### config.mk
export PLATFORM = asap7
export DESIGN_NAME = adder_controller
export DESIGN_NICKNAME = d
export VERILOG_FILES = /design/src/rtl/adder_controller.sv
export SDC_FILE = /design/constraint.sdc
export NUM_CORES = 1
export LEC_CHECK = 0
export BUFFER_PORTS_ARGS = -buffer_cell BUFx2_ASAP7_75t_R
export CAP_MARGIN = 20
export CORE_MARGIN = 3
export CORE_UTILIZATION = 35
export CORNER = WC
export CTS_CLUSTER_SIZE = 10
export DETAILED_ROUTE_END_ITERATION = 6
export PLACE_DENSITY = 0.63
export REMOVE_ABC_BUFFERS = 1
export SLEW_MARGIN = 10
export SYNTH_ARGS = -nofsm -noshare
export SYNTH_HDL_FRONTEND = slang
export SYNTH_SLANG_ARGS = --single-unit
### constraint.sdc
# times in ps, capacitances in fF
create_clock -name clk -period 960 [get_ports clk]
set_input_delay 192 -clock clk [delete_from_list [all_inputs] [get_ports clk]]
set_output_delay 192 -clock clk [all_outputs]
set_load 2 [all_outputs]
### src/rtl/adder_controller.sv
// Sequencing controller for a four-operand adder datapath (A+B+C+D).
// Moore FSM; every control output is registered from the next-state decode.
module adder_controller (
    input  logic       clk,
    input  logic       rst,
    input  logic       start,
    input  logic       abort,
    output logic       aload,
    output logic       bload,
    output logic       cload,
    output logic       dload,
    output logic       asel,
    output logic [1:0] bsel,
    output logic       output_enable,
    output logic       busy,
    output logic       done,
    output logic       aborted,
    output logic [7:0] op_count,
    output logic [2:0] state
);

    typedef enum logic [2:0] {
        S_IDLE   = 3'd0,
        S_LOAD   = 3'd1,
        S_ADD_AB = 3'd2,
        S_ADD_C  = 3'd3,
        S_ADD_D  = 3'd4,
        S_OUTPUT = 3'd5,
        S_DONE   = 3'd6
    } state_t;

    typedef struct packed {
        logic       aload;
        logic       bload;
        logic       cload;
        logic       dload;
        logic       asel;
        logic [1:0] bsel;
        logic       output_enable;
        logic       busy;
        logic       done;
    } ctrl_t;

    state_t     state_r;
    state_t     state_next_s;
    ctrl_t      ctrl_r;
    logic       abort_take_s;
    logic       aborted_r;
    logic [7:0] op_count_r;

    // Output decode for a state; anything unrecognised (including 7) decodes as IDLE.
    function automatic ctrl_t decode_ctrl(input state_t st);
        ctrl_t c;
        c = '{aload: 1'b0, bload: 1'b0, cload: 1'b0, dload: 1'b0, asel: 1'b0,
              bsel: 2'b11, output_enable: 1'b0, busy: 1'b0, done: 1'b0};
        case (st)
            S_LOAD: begin
                c.aload = 1'b1;
                c.bload = 1'b1;
                c.cload = 1'b1;
                c.dload = 1'b1;
                c.busy  = 1'b1;
            end
            S_ADD_AB: begin
                c.asel = 1'b1;
                c.bsel = 2'b00;
                c.busy = 1'b1;
            end
            S_ADD_C: begin
                c.bsel = 2'b01;
                c.busy = 1'b1;
            end
            S_ADD_D: begin
                c.bsel = 2'b10;
                c.busy = 1'b1;
            end
            S_OUTPUT: begin
                c.output_enable = 1'b1;
                c.busy          = 1'b1;
            end
            S_DONE: begin
                c.done = 1'b1;
            end
            default: begin
                c.busy = 1'b0;
            end
        endcase
        return c;
    endfunction

    // Next-state logic; abort wins over start and only pulses when a sequence is cancelled.
    always_comb begin
        state_next_s = S_IDLE;
        abort_take_s = 1'b0;
        case (state_r)
            S_IDLE, S_DONE: begin
                if (start && !abort) begin
                    state_next_s = S_LOAD;
                end else begin
                    state_next_s = S_IDLE;
                end
            end
            S_LOAD, S_ADD_AB, S_ADD_C, S_ADD_D, S_OUTPUT: begin
                if (abort) begin
                    state_next_s = S_IDLE;
                    abort_take_s = 1'b1;
                end else begin
                    case (state_r)
                        S_LOAD:   state_next_s = S_ADD_AB;
                        S_ADD_AB: state_next_s = S_ADD_C;
                        S_ADD_C:  state_next_s = S_ADD_D;
                        S_ADD_D:  state_next_s = S_OUTPUT;
                        S_OUTPUT: state_next_s = S_DONE;
                        default:  state_next_s = S_IDLE;
                    endcase
                end
            end
            default: begin
                state_next_s = S_IDLE;
            end
        endcase
    end

    // State, registered control outputs, abort pulse and completion counter.
    always_ff @(posedge clk) begin
        if (rst) begin
            state_r    <= S_IDLE;
            ctrl_r     <= decode_ctrl(S_IDLE);
            aborted_r  <= 1'b0;
            op_count_r <= 8'd0;
        end else begin
            state_r   <= state_next_s;
            ctrl_r    <= decode_ctrl(state_next_s);
            aborted_r <= abort_take_s;
            if (state_next_s == S_DONE) begin
                op_count_r <= op_count_r + 8'd1;
            end else begin
                op_count_r <= op_count_r;
            end
        end
    end

    assign aload         = ctrl_r.aload;
    assign bload         = ctrl_r.bload;
    assign cload         = ctrl_r.cload;
    assign dload         = ctrl_r.dload;
    assign asel          = ctrl_r.asel;
    assign bsel          = ctrl_r.bsel;
    assign output_enable = ctrl_r.output_enable;
    assign busy          = ctrl_r.busy;
    assign done          = ctrl_r.done;
    assign aborted       = aborted_r;
    assign op_count      = op_count_r;
    assign state         = state_r;

endmodule

Yosys cells after proc, flatten, opt, wreduce, memory -nomap -nowiden
Cells that the tools add are included.
- add/sub/neg operators: 1
- eq/ne operators: 12
- multiplexer cells: 11
- bitwise gates (word level): 1
- reduce and logical (&&, ||, !) cells: 7
- operators by type and width (kind ; number):
    equality test 3 bit, second input constant ; 6
    case mux 3 bit (5 select lines) ; 1
    equality test 3 x 2 -> 1 bit, second input constant ; 4
    OR reduction 5 bit ; 2
    adder 8 x 1 -> 8 bit, second input constant ; 1
    equality test 3 x 1 -> 1 bit, second input constant ; 2
    two-way mux 1 bit ; 6
    case mux 2 bit (3 select lines) ; 1
    case mux 3 bit (2 select lines) ; 1
    two-way mux 4 bit ; 1
    OR reduction 2 bit ; 2
    zero test 3 bit ; 1
    two-way mux 3 bit ; 1
    logical AND 1 bit ; 1
    zero test 1 bit ; 1
    NOT 1 bit ; 1
- register bits: 22
- output and inout bits: 22
- word-level logic and storage cells: 44

Longest topological paths before layout
Gate-level depths: netlist (run 1).
- depth in word-level cells: 7
- gate-level depth with buffers: 5
- gate-level depth less buffers: 4

Worst setup path after synthesis (run 1)
No wires, ideal clock.
- path kind: input -> register
- start: input abort
- end: register op_count_r[7] (netlist: op_count[7])
- library setup time: 30.0 ps
- data arrival time: 378.2 ps
- slack: 551.8 ps
- cell stages on the path: 3
- buffers on the path: 0
- path through: OR5x1 > OR5x1 > OAI21x1
- word-level cells in the longest chain between the ends: 5
- ends and longest elaborated chain (what ; line ; RTL):
    from (decl) ; 7 ; input logic abort,
    zero test 1 bit ; 97 ; if (start && !abort) begin
    logical AND 1 bit ; 97 ;
    two-way mux 1 bit ; 97 ;
    case mux 3 bit (2 select lines) (*) ; 95 ; case (state_r)
    equality test 3 bit (*) ; 135 ; if (state_next_s == S_DONE) begin
    to (signal assigned) ; 136 ; op_count_r <= op_count_r + 8'd1;
    to (signal assigned) ; 138 ; op_count_r <= op_count_r;
    to (decl) ; 49 ; logic [7:0] op_count_r;
Mark *: on every way between the ends. The rest lies on a longest branch, timed or not.
A chain may end at the register's enable or synchronous reset.

Worst setup path in the final report (run 1)
- start: register state_r[2] (netlist: state[2])
- end: output state[2]
- RTL lines (what ; line ; RTL):
    from (decl) ; 44 ; state_t state_r;
    from (signal assigned) ; 132 ; state_r <= state_next_s;
    to (decl) ; 19 ; output logic [2:0] state
No word-level cell between the ends.

==> impl_metrics.toml, run 1 <==
[drt]
drc_errors = 0
vias = 888
antenna_left = 0
drtIter0Drc = 11
firstDrtPassIters = 2
routed_via_density = 5.38
wl_per_cell_um = 1.58
wirelength_um = 260

[critical_path]
arrival_ps = 323
r2r-end = "op_count[7]"
slowest_delay_ps = 145
path_cells = "INVx1 > BUFx2"
crit_type = "register to output port"
r2r_cells = 4
r2r_setup_slack_ps = 555
required_ps = 768
cp-start-kind = "register"
slowest_stage = "DFFHQNx1"
cp_max_fo = 12
rr_startpoint = "state[1]"
endpoint_kind = "output port"

[die]
die_w_um = 12.1
start_util = 0.380
fp-row-count = 21
core_um2 = 34.3
io_pins = 26
die_area_um2 = 146
chipHeight_um = 12.1

[global_routing]
grtUsagem4 = 0.0188
grt_util_all_layers = 0.0219
busiest_layer = "M2"
grt_max_degree = 13
first_global_vias = 821
use_m3 = 0.0397
grt_pass1_wl_um = 410
use_m2 = 0.0421
grt_remaining_overflow = 0

[cells_and_area]
fin_area_um2 = 16.1
nets = 128
diodes = 0
layout-drive-gt1-share = 0.423
final_cell_mix = "BUFx2 (28), INVx1 (21), DFFHQNx1 (19), AND3x1 (8), OA21x2 (6)"
final_common_cell = "BUFx2"
final_util = 0.471
multi_input_area_um2 = 5.92
area_growth_pct = 24.0
nFillCells = 191
regArea_um2 = 5.54

[sta]
setup_tns_ps = 0
tightest_slew_ps = 146
fmax_ghz = 1.94
maxSlewViolCount = 0
rsz0062_at_grt = "no"
hold_violations = 0
slew_headroom = 0.543
fin_skew_ps = 6.62
finalCriticalPeriod_ps = 515
setup-violations-final = 0
min_period_over_period = 0.537

[clocking]
cts_buffers = 3
clock_path_buffers = 2
htreeDepth = 1
cts_setup_buffers = 0
cts_hold_buf = 0
cts_tree = "done"
cts_root_buffer = "BUFx2"
cts_num_sinks = 19
cts_resized = 0
clk_pin_slew_worst_paths_ps = 55
clock_latency_ps = 69

[pwr]
ir_worst_vdd_mv = 0.845
leakage_nw = 209
power_per_cell_area_nw_per_um2 = 2360

[min_path]
min_from = "op_count[7]"
hold_class = "register to register"
min_to = "op_count[7]"
min_path_cells = 2

[yosys]
ys_seq_area_frac = 0.426
netlist-cell-type-count = 25
yosysTopAreaCellShare = 0.426
ys_top_cells_by_area = "DFFHQNx1 (43%), INVx1 (7.1%), AND3x1 (5.4%)"
yosys_warnings = 1
netlist_instances = 102
syn-cell-area_um2 = 13.0
ys_ff_latch = 19
synth_area_per_cell_um2 = 0.128
yosys.area.top_type = "DFFHQNx1"

[placed_design]
port_buffers = 25
dpl.hpwl_um = 217
gp_congestion = 0.475
dpl_cell_area_um2 = 15.5

[flow_run]
cap_violations = 0

[run_status]
status = "completed"
## per-layer routing
metal  share of wire  wire, µm
M6                 0         0
M2              0.36        93
M3              0.44       115
M4              0.14        36
M5             0.054        14
M7                 0         0
## per-stage QoR
stage | total power (W) | setup slack, ps | cells | hold slack (ps)
2_1_floorplan | 0.0000212 | 552 | 94 | 98.1
3_3_place_gp | 0.0000222 | 510 | 161 | 100
3_5_place_dp | 0.0000222 | 508 | 161 | 102
4_1_cts | 0.0000383 | 445 | 165 | 102
5_1_grt | 0.0000389 | 425 | 165 | 105
6_report | 0.0000381 | 445 | 165 | 102
## cells in the mapped netlist
library cell / number
AND2x2: 2
NAND2x1: 4
AND5x2: 2
XNOR2x2: 2
INVx1: 21
OR4x1: 1
OR2x2: 4
AO31x2: 1
OR3x1: 3
OA211x2: 2
AND3x2: 1
BUFx2: 8
NOR2x1: 4
NOR3x1: 1
AO21x2: 1
INVx2: 1
DFFHQNx1: 19
OAI21x1: 1
AO21x1: 2
AND4x1: 3
OR5x1: 3
AND3x1: 8
OA31x2: 1
AND5x1: 1
OA21x2: 6
## state kept, by name, summed over array words and instances (netlist names)
signal and flops:
aborted 1, asel 1, busy 1, cload 1
output_enable 1, bsel 2, op_count 8, state 3
done 1
## power breakdown
group	switching, W	internal [W]	leakage [nW]	total [W]
registers	0.000000273	0.0000186	49.9	0.0000189
clock network	0.00000600	0.0000107	12.7	0.0000167
logic	0.00000123	0.00000110	146	0.00000248
## how the worst max path moves through the flow
stage | start | endpoint | slack [ps] | depth (start not counted)
floorplan | abort | op_count[7] | 552 | 3
global placement | abort | op_count[7] | 510 | 4
detailed placement | abort | op_count[7] | 508 | 4
CTS | state[2] | state[2] | 445 | 2
global route | state[2] | state[2] | 425 | 2
finish | state[2] | state[2] | 445 | 2
## critical path: cells and delay by family (launching register included)
family   cells  cell delay, ps
flops        1             145
buf+inv      2             108
## kinds of logic (layout without fill, tap and decap cells)
group	Yosys count	after routing	share of synthesized area
AO/OA/AOI/OAI	14	14	0.130
AND/OR/NAND/NOR	37	37	0.300
XOR/XNOR	2	2	0.0246
buffers and inverters	30	51	0.120
flip-flops	19	19	0.426
## area by class of cell
class,instances,area share
clock buffers,4,0.0407
inverters,22,0.0605
multi-input cells,53,0.367
flip-flops and latches,19,0.343
well taps,42,0.0759
repair buffers,25,0.113
Note: power is estimated with default switching activity, not from simulation.
==> run 2: changes to the inputs <==
--- a/config.mk
+++ b/config.mk
@@ -5,6 +5,7 @@
 export SDC_FILE = /design/constraint.sdc
 export NUM_CORES = 1
 export LEC_CHECK = 0
+export ABC_AREA = 1
 export BUFFER_PORTS_ARGS = -buffer_cell BUFx2_ASAP7_75t_R
 export CAP_MARGIN = 20
 export CORE_MARGIN = 3
==> constraint.sdc (replaced) <==
# times in ps, capacitances in fF
create_clock -name clk -period 480 [get_ports clk]
set_input_delay 96 -clock clk [delete_from_list [all_inputs] [get_ports clk]]
set_output_delay 96 -clock clk [all_outputs]
set_load 2 [all_outputs]
==> impl_metrics.toml, run 2 <==
[drt]
vias = 809
dr_wl_m4_um = 28
wl_m3_um = 112
drtIter0Drc = 3
routed_via_density = 4.87
wirelength_um = 248
antenna_left = 0
wl_per_cell_um = 1.49
drc_errors = 0
drt-m2-wl_um = 88
firstDrtPassIters = 2

[clocking]
cts_buffers = 3
cts_root_buffer = "BUFx2"
htreeDepth = 1
cts_resized = 0
cts_setup_buffers = 0
clock_path_buffers = 2
cts_num_sinks = 19
clock_latency_ps = 68
cts_hold_buf = 0
cts_tree = "done"
clk_pin_slew_worst_paths_ps = 52

[sta]
min_period_over_period = 0.740
rsz0062_at_grt = "no"
fmax_ghz = 2.82
setup-violations-final = 0
finalCriticalPeriod_ps = 355
slew_headroom = 0.511
whs_ps = 48.9
tightest_slew_ps = 156
hold_violations = 0
maxSlewViolCount = 0
fin_skew_ps = 6.03
setup_tns_ps = 0

[yosys]
synth-compound-area-share = 0.104
synth_common_cells = "INVx1 (20), DFFHQNx1 (19), NAND2x1 (8)"
synthArstFlopShare = 0
netlist-cell-type-count = 25
synth_adder_area_share = 0
ys.flop_type = "DFFHQNx1"
synth_comb_area_leader = "simple AND/OR/NAND/NOR gates"
netlist_instances = 100
yosys_warnings = 1
ys_ff_latch = 19
synth_xor_area_frac = 0.0137
yosys.area.top_type = "DFFHQNx1"
synth_area_per_cell_um2 = 0.128
ys_seq_area_frac = 0.432
ys_top_cells_by_area = "DFFHQNx1 (43%), INVx1 (6.8%), NAND2x1 (5.5%)"
syn-cell-area_um2 = 12.8
synth-simple-area-share = 0.324
yosysMostFrequentCell = "INVx1"
yosysTopAreaCellShare = 0.432

[die]
chipHeight_um = 12.1
die_w_um = 12.1
start_util = 0.377
fp-row-count = 21
die_area_um2 = 145
io_pins = 26
core_um2 = 34.0

[cells_and_area]
diodes = 0
nets = 129
area_growth_pct = 23.9
largest_reg_flops = 8
final_common_cell = "BUFx2"
final_cell_mix = "BUFx2 (28), INVx1 (20), DFFHQNx1 (19), NAND2x1 (8), NOR2x1 (6)"
layout-drive-gt1-share = 0.444

[critical_path]
crit_type = "register to register"
arrival_ps = 402
endpoint_kind = "register"
cp-start-kind = "register"
cp_max_fo = 8
required_ps = 527

[global_routing]
grt_pass1_wl_um = 395
first_global_vias = 789
grt_util_all_layers = 0.0214
grt_remaining_overflow = 0
grt_max_degree = 14

[placed_design]
dpl.hpwl_um = 210
gp_congestion = 0.467
port_buffers = 25

[min_path]
hold_class = "input pin to register"

[pwr]
ir_worst_vdd_mv = 1.15
power_per_cell_area_nw_per_um2 = 4170
leakage_nw = 217

[run_status]
status = "completed"

[flow_run]
cap_violations = 0
==> run 2: changes by cell type in the layout (fill, tap and decap cells not counted), sizes merged, moves of 2 or more <==
cell   before  now
NOR2        4    8
OR5         3    0
OAI21       1    3
NAND3       0    2
OR3         3    0
AND5        3    1
AND2        2    7
INV        22   24
AND4        3    1
NAND2       4   11
OA211       2    0
XNOR2       2    0
OR2         4    0
==> run 2: metrics by stage <==
step                      instance area (µm²)  setup slack (ps)  total power, W  std cells  utilization
after floorplan                          12.4               143       0.0000428         95            -
after global placement                   15.5               113       0.0000447        162        0.455
after detailed placement                 15.5               106       0.0000447        162        0.455
after CTS                                15.9               123       0.0000668        166        0.467
after global routing                     15.9               110       0.0000684        166        0.467
final                                    15.9               125       0.0000663        166        0.467
==> run 2: critical path, stage by stage, from the launching register on <==
cell      delay, ps
DFFHQNx1        117
INVx5            23
AND4x1           92
NAND2x1          35
NAND2x1          23
AND3x2           43
==> run 2: metal layers <==
metal	vias to the layer above	GRT usage	part of all wire
M7	-	0	0
M6	0	0	0
M5	0	0.0110	0.069
M4	19	0.0167	0.11
M3	40	0.0388	0.45
M2	404	0.0393	0.35
M1	346	-	-
==> run 2: cell families (layout without fill, tap and decap cells) <==
group	after synthesis	after routing
AND/OR/NAND/NOR	39	39
flip-flops	19	19
buffers and inverters	29	53
XOR/XNOR	1	1
AO/OA/AOI/OAI	12	12
==> run 2: area by class of cell <==
class	count	area [µm²]
Fill cell	191	18.1
Multi-Input combinational cell	52	5.66
Sequential cell	19	5.54
Timing Repair Buffer	25	1.82
Tap cell	42	1.22
Inverter	24	1.21
Clock buffer	4	0.423
==> run 2: final timing paths <==
path	from	endpoint	cells past startpoint	slack (ps)
max	state[2]	op_count[5]	5	125
min	rst	state[0]	2	49
max reg2reg	state[2]	op_count[5]	5	125
min reg2reg	op_count[6]	op_count[6]	2	99
==> run 2: power by group <==
| part | switching [W] | leakage (nW) | internal [W] |
|---|---|---|---|
| combinational | 0.00000309 | 160 | 0.00000212 |
| sequential | 0.000000305 | 50.0 | 0.0000372 |
| clock | 0.0000114 | 7.07 | 0.0000119 |
==> run 3: changes to the inputs <==
==> constraint.sdc (replaced) <==
# times in ps, capacitances in fF
create_clock -name clk -period 337 [get_ports clk]
set_input_delay 67.4 -clock clk [delete_from_list [all_inputs] [get_ports clk]]
set_output_delay 67.4 -clock clk [all_outputs]
set_load 2 [all_outputs]
==> impl_metrics.toml, run 3 (synthesized netlist as in run 2, its figures left out) <==
[sta]
min_period_over_period = 0.964
maxSlewViolCount = 0
setup_tns_ps = 0
setup-violations-final = 0
hold_violations = 0
fmax_ghz = 3.08
tightest_slew_ps = 124
setup_ws_ps = 12.1
finalCriticalPeriod_ps = 325
fin_skew_ps = 6.48
rsz0062_at_grt = "no"
slew_headroom = 0.612

[drt]
wl_per_cell_um = 1.45
firstDrtPassIters = 2
routed_via_density = 4.85
drtIter0Drc = 22
vias = 844
antenna_left = 0
drc_errors = 0
wirelength_um = 253

[critical_path]
arrival_ps = 379
endpoint_kind = "register"
r2r-end = "busy"
rr_startpoint = "state[1]"
r2r_setup_slack_ps = 12
cp_max_fo = 4
r2r_cells = 7
startpoint = "state[1]"
cp-start-kind = "register"
required_ps = 391
crit_type = "register to register"

[global_routing]
grtUsagem4 = 0.0151
use_m2 = 0.0402
grt_pass1_wl_um = 406
first_global_vias = 849
grt_max_degree = 12
busiest_layer = "M3"
grt_util_all_layers = 0.0217
use_m3 = 0.0409
grt_remaining_overflow = 0

[pwr]
power_switching_w = 0.0000211
ir_worst_vdd_mv = 1.69
pwr-share-clk = 0.347
sequentialPowerShare = 0.562
leakage_nw = 233
sw_frac_of_total = 0.223
comb_power_share = 0.091
power_per_cell_area_nw_per_um2 = 5750
intPower_w = 0.0000737

[die]
die_w_um = 12.1
chipHeight_um = 12.1
die_area_um2 = 145
core_um2 = 34.0
start_util = 0.377
io_pins = 26
fp-row-count = 21

[cells_and_area]
diodes = 0
final_cell_mix = "BUFx2 (32), INVx1 (20), DFFHQNx1 (19), NAND2x1 (8), NOR2x1 (6)"
area_growth_pct = 29.0
fin_area_um2 = 16.5
largest_reg_flops = 8
nFillCells = 189
final_common_cell = "BUFx2"
layout-drive-gt1-share = 0.485
multi_input_area_um2 = 5.67
regArea_um2 = 5.54
final_util = 0.486
nets = 137

[placed_design]
dpl_cell_area_um2 = 15.9
pre_cts_ws_ps = 5.44
dpl.hpwl_um = 216
gp_congestion = 0.477
port_buffers = 25

[min_path]
hold_class = "input pin to register"
min_to = "state[0]"
min_from = "rst"
min_path_cells = 2

[clocking]
clock_path_buffers = 2
cts_root_buffer = "BUFx2"
htreeDepth = 1
cts_num_sinks = 19
cts_tree = "done"
cts_hold_buf = 0
cts_buffers = 3
clk_pin_slew_worst_paths_ps = 53
clock_latency_ps = 67

[run_status]
status = "completed"

[flow_run]
cap_violations = 0
## run 3: changes by cell type in the layout (fill, tap and decap cells not counted)
cell / delta
AND4x1: -1
AND4x2: +1
BUFx2: +4
BUFx3: +4
## run 3: metrics by stage
stage                     instances   power, W  hold WS [ps]
after floorplan                  95  0.0000609          61.2
after global placement          168  0.0000641          96.3
after detailed placement        168  0.0000641          97.9
after CTS                       173  0.0000959          19.8
after global routing            174  0.0000977          18.6
final                           174  0.0000950          21.1
## run 3: what timing repair did
item                                    CTS  global route
pin swaps                                 0             0
endpoints found under the setup margin    4             2
resized for setup                         1             4
setup buffers                             1             1
gates cloned                              0             0
## run 3: worst max path at each step
stage | to | slack, ps | cells past startpoint
global placement | busy | 10 | 7
finish | busy | 12 | 7
floorplan | op_count[5] | 0.2 | 5
CTS | state[0] | 3 | 3
detailed placement | op_count[5] | 5 | 5
global route | op_count[5] | 2 | 5
## run 3: layout make-up
cell class              count  area share
flip-flops and latches     19       0.335
multi-input cells          52       0.343
inverters                  24      0.0732
well taps                  42      0.0741
repair buffers             33       0.149
clock buffers               4      0.0256
## run 3: critical path, cell delays in order, from the launching register on
cell and delay, ps:
DFFHQNx1 93, BUFx3 42, INVx4 15, NAND2x2 18
NAND2x2 25, AND2x4 37, XOR2x1 39, OA21x2 40
## run 3: power by group through the flow
stage / Sequential [W] / Clock (W) / Combinational [W]
floorplan: 0.0000558 / 0 / 0.00000504
global placement: 0.0000558 / 0 / 0.00000830
CTS: 0.0000534 / 0.0000339 / 0.00000854
detailed placement: 0.0000558 / 0 / 0.00000838
global route: 0.0000535 / 0.0000350 / 0.00000921
finish: 0.0000534 / 0.0000330 / 0.00000862
## run 3: metal layers
metal	up-vias	wire (µm)
M1	361	-
M2	421	88
M3	41	117
M4	21	27
M5	0	19
M6	0	0
M7	-	0
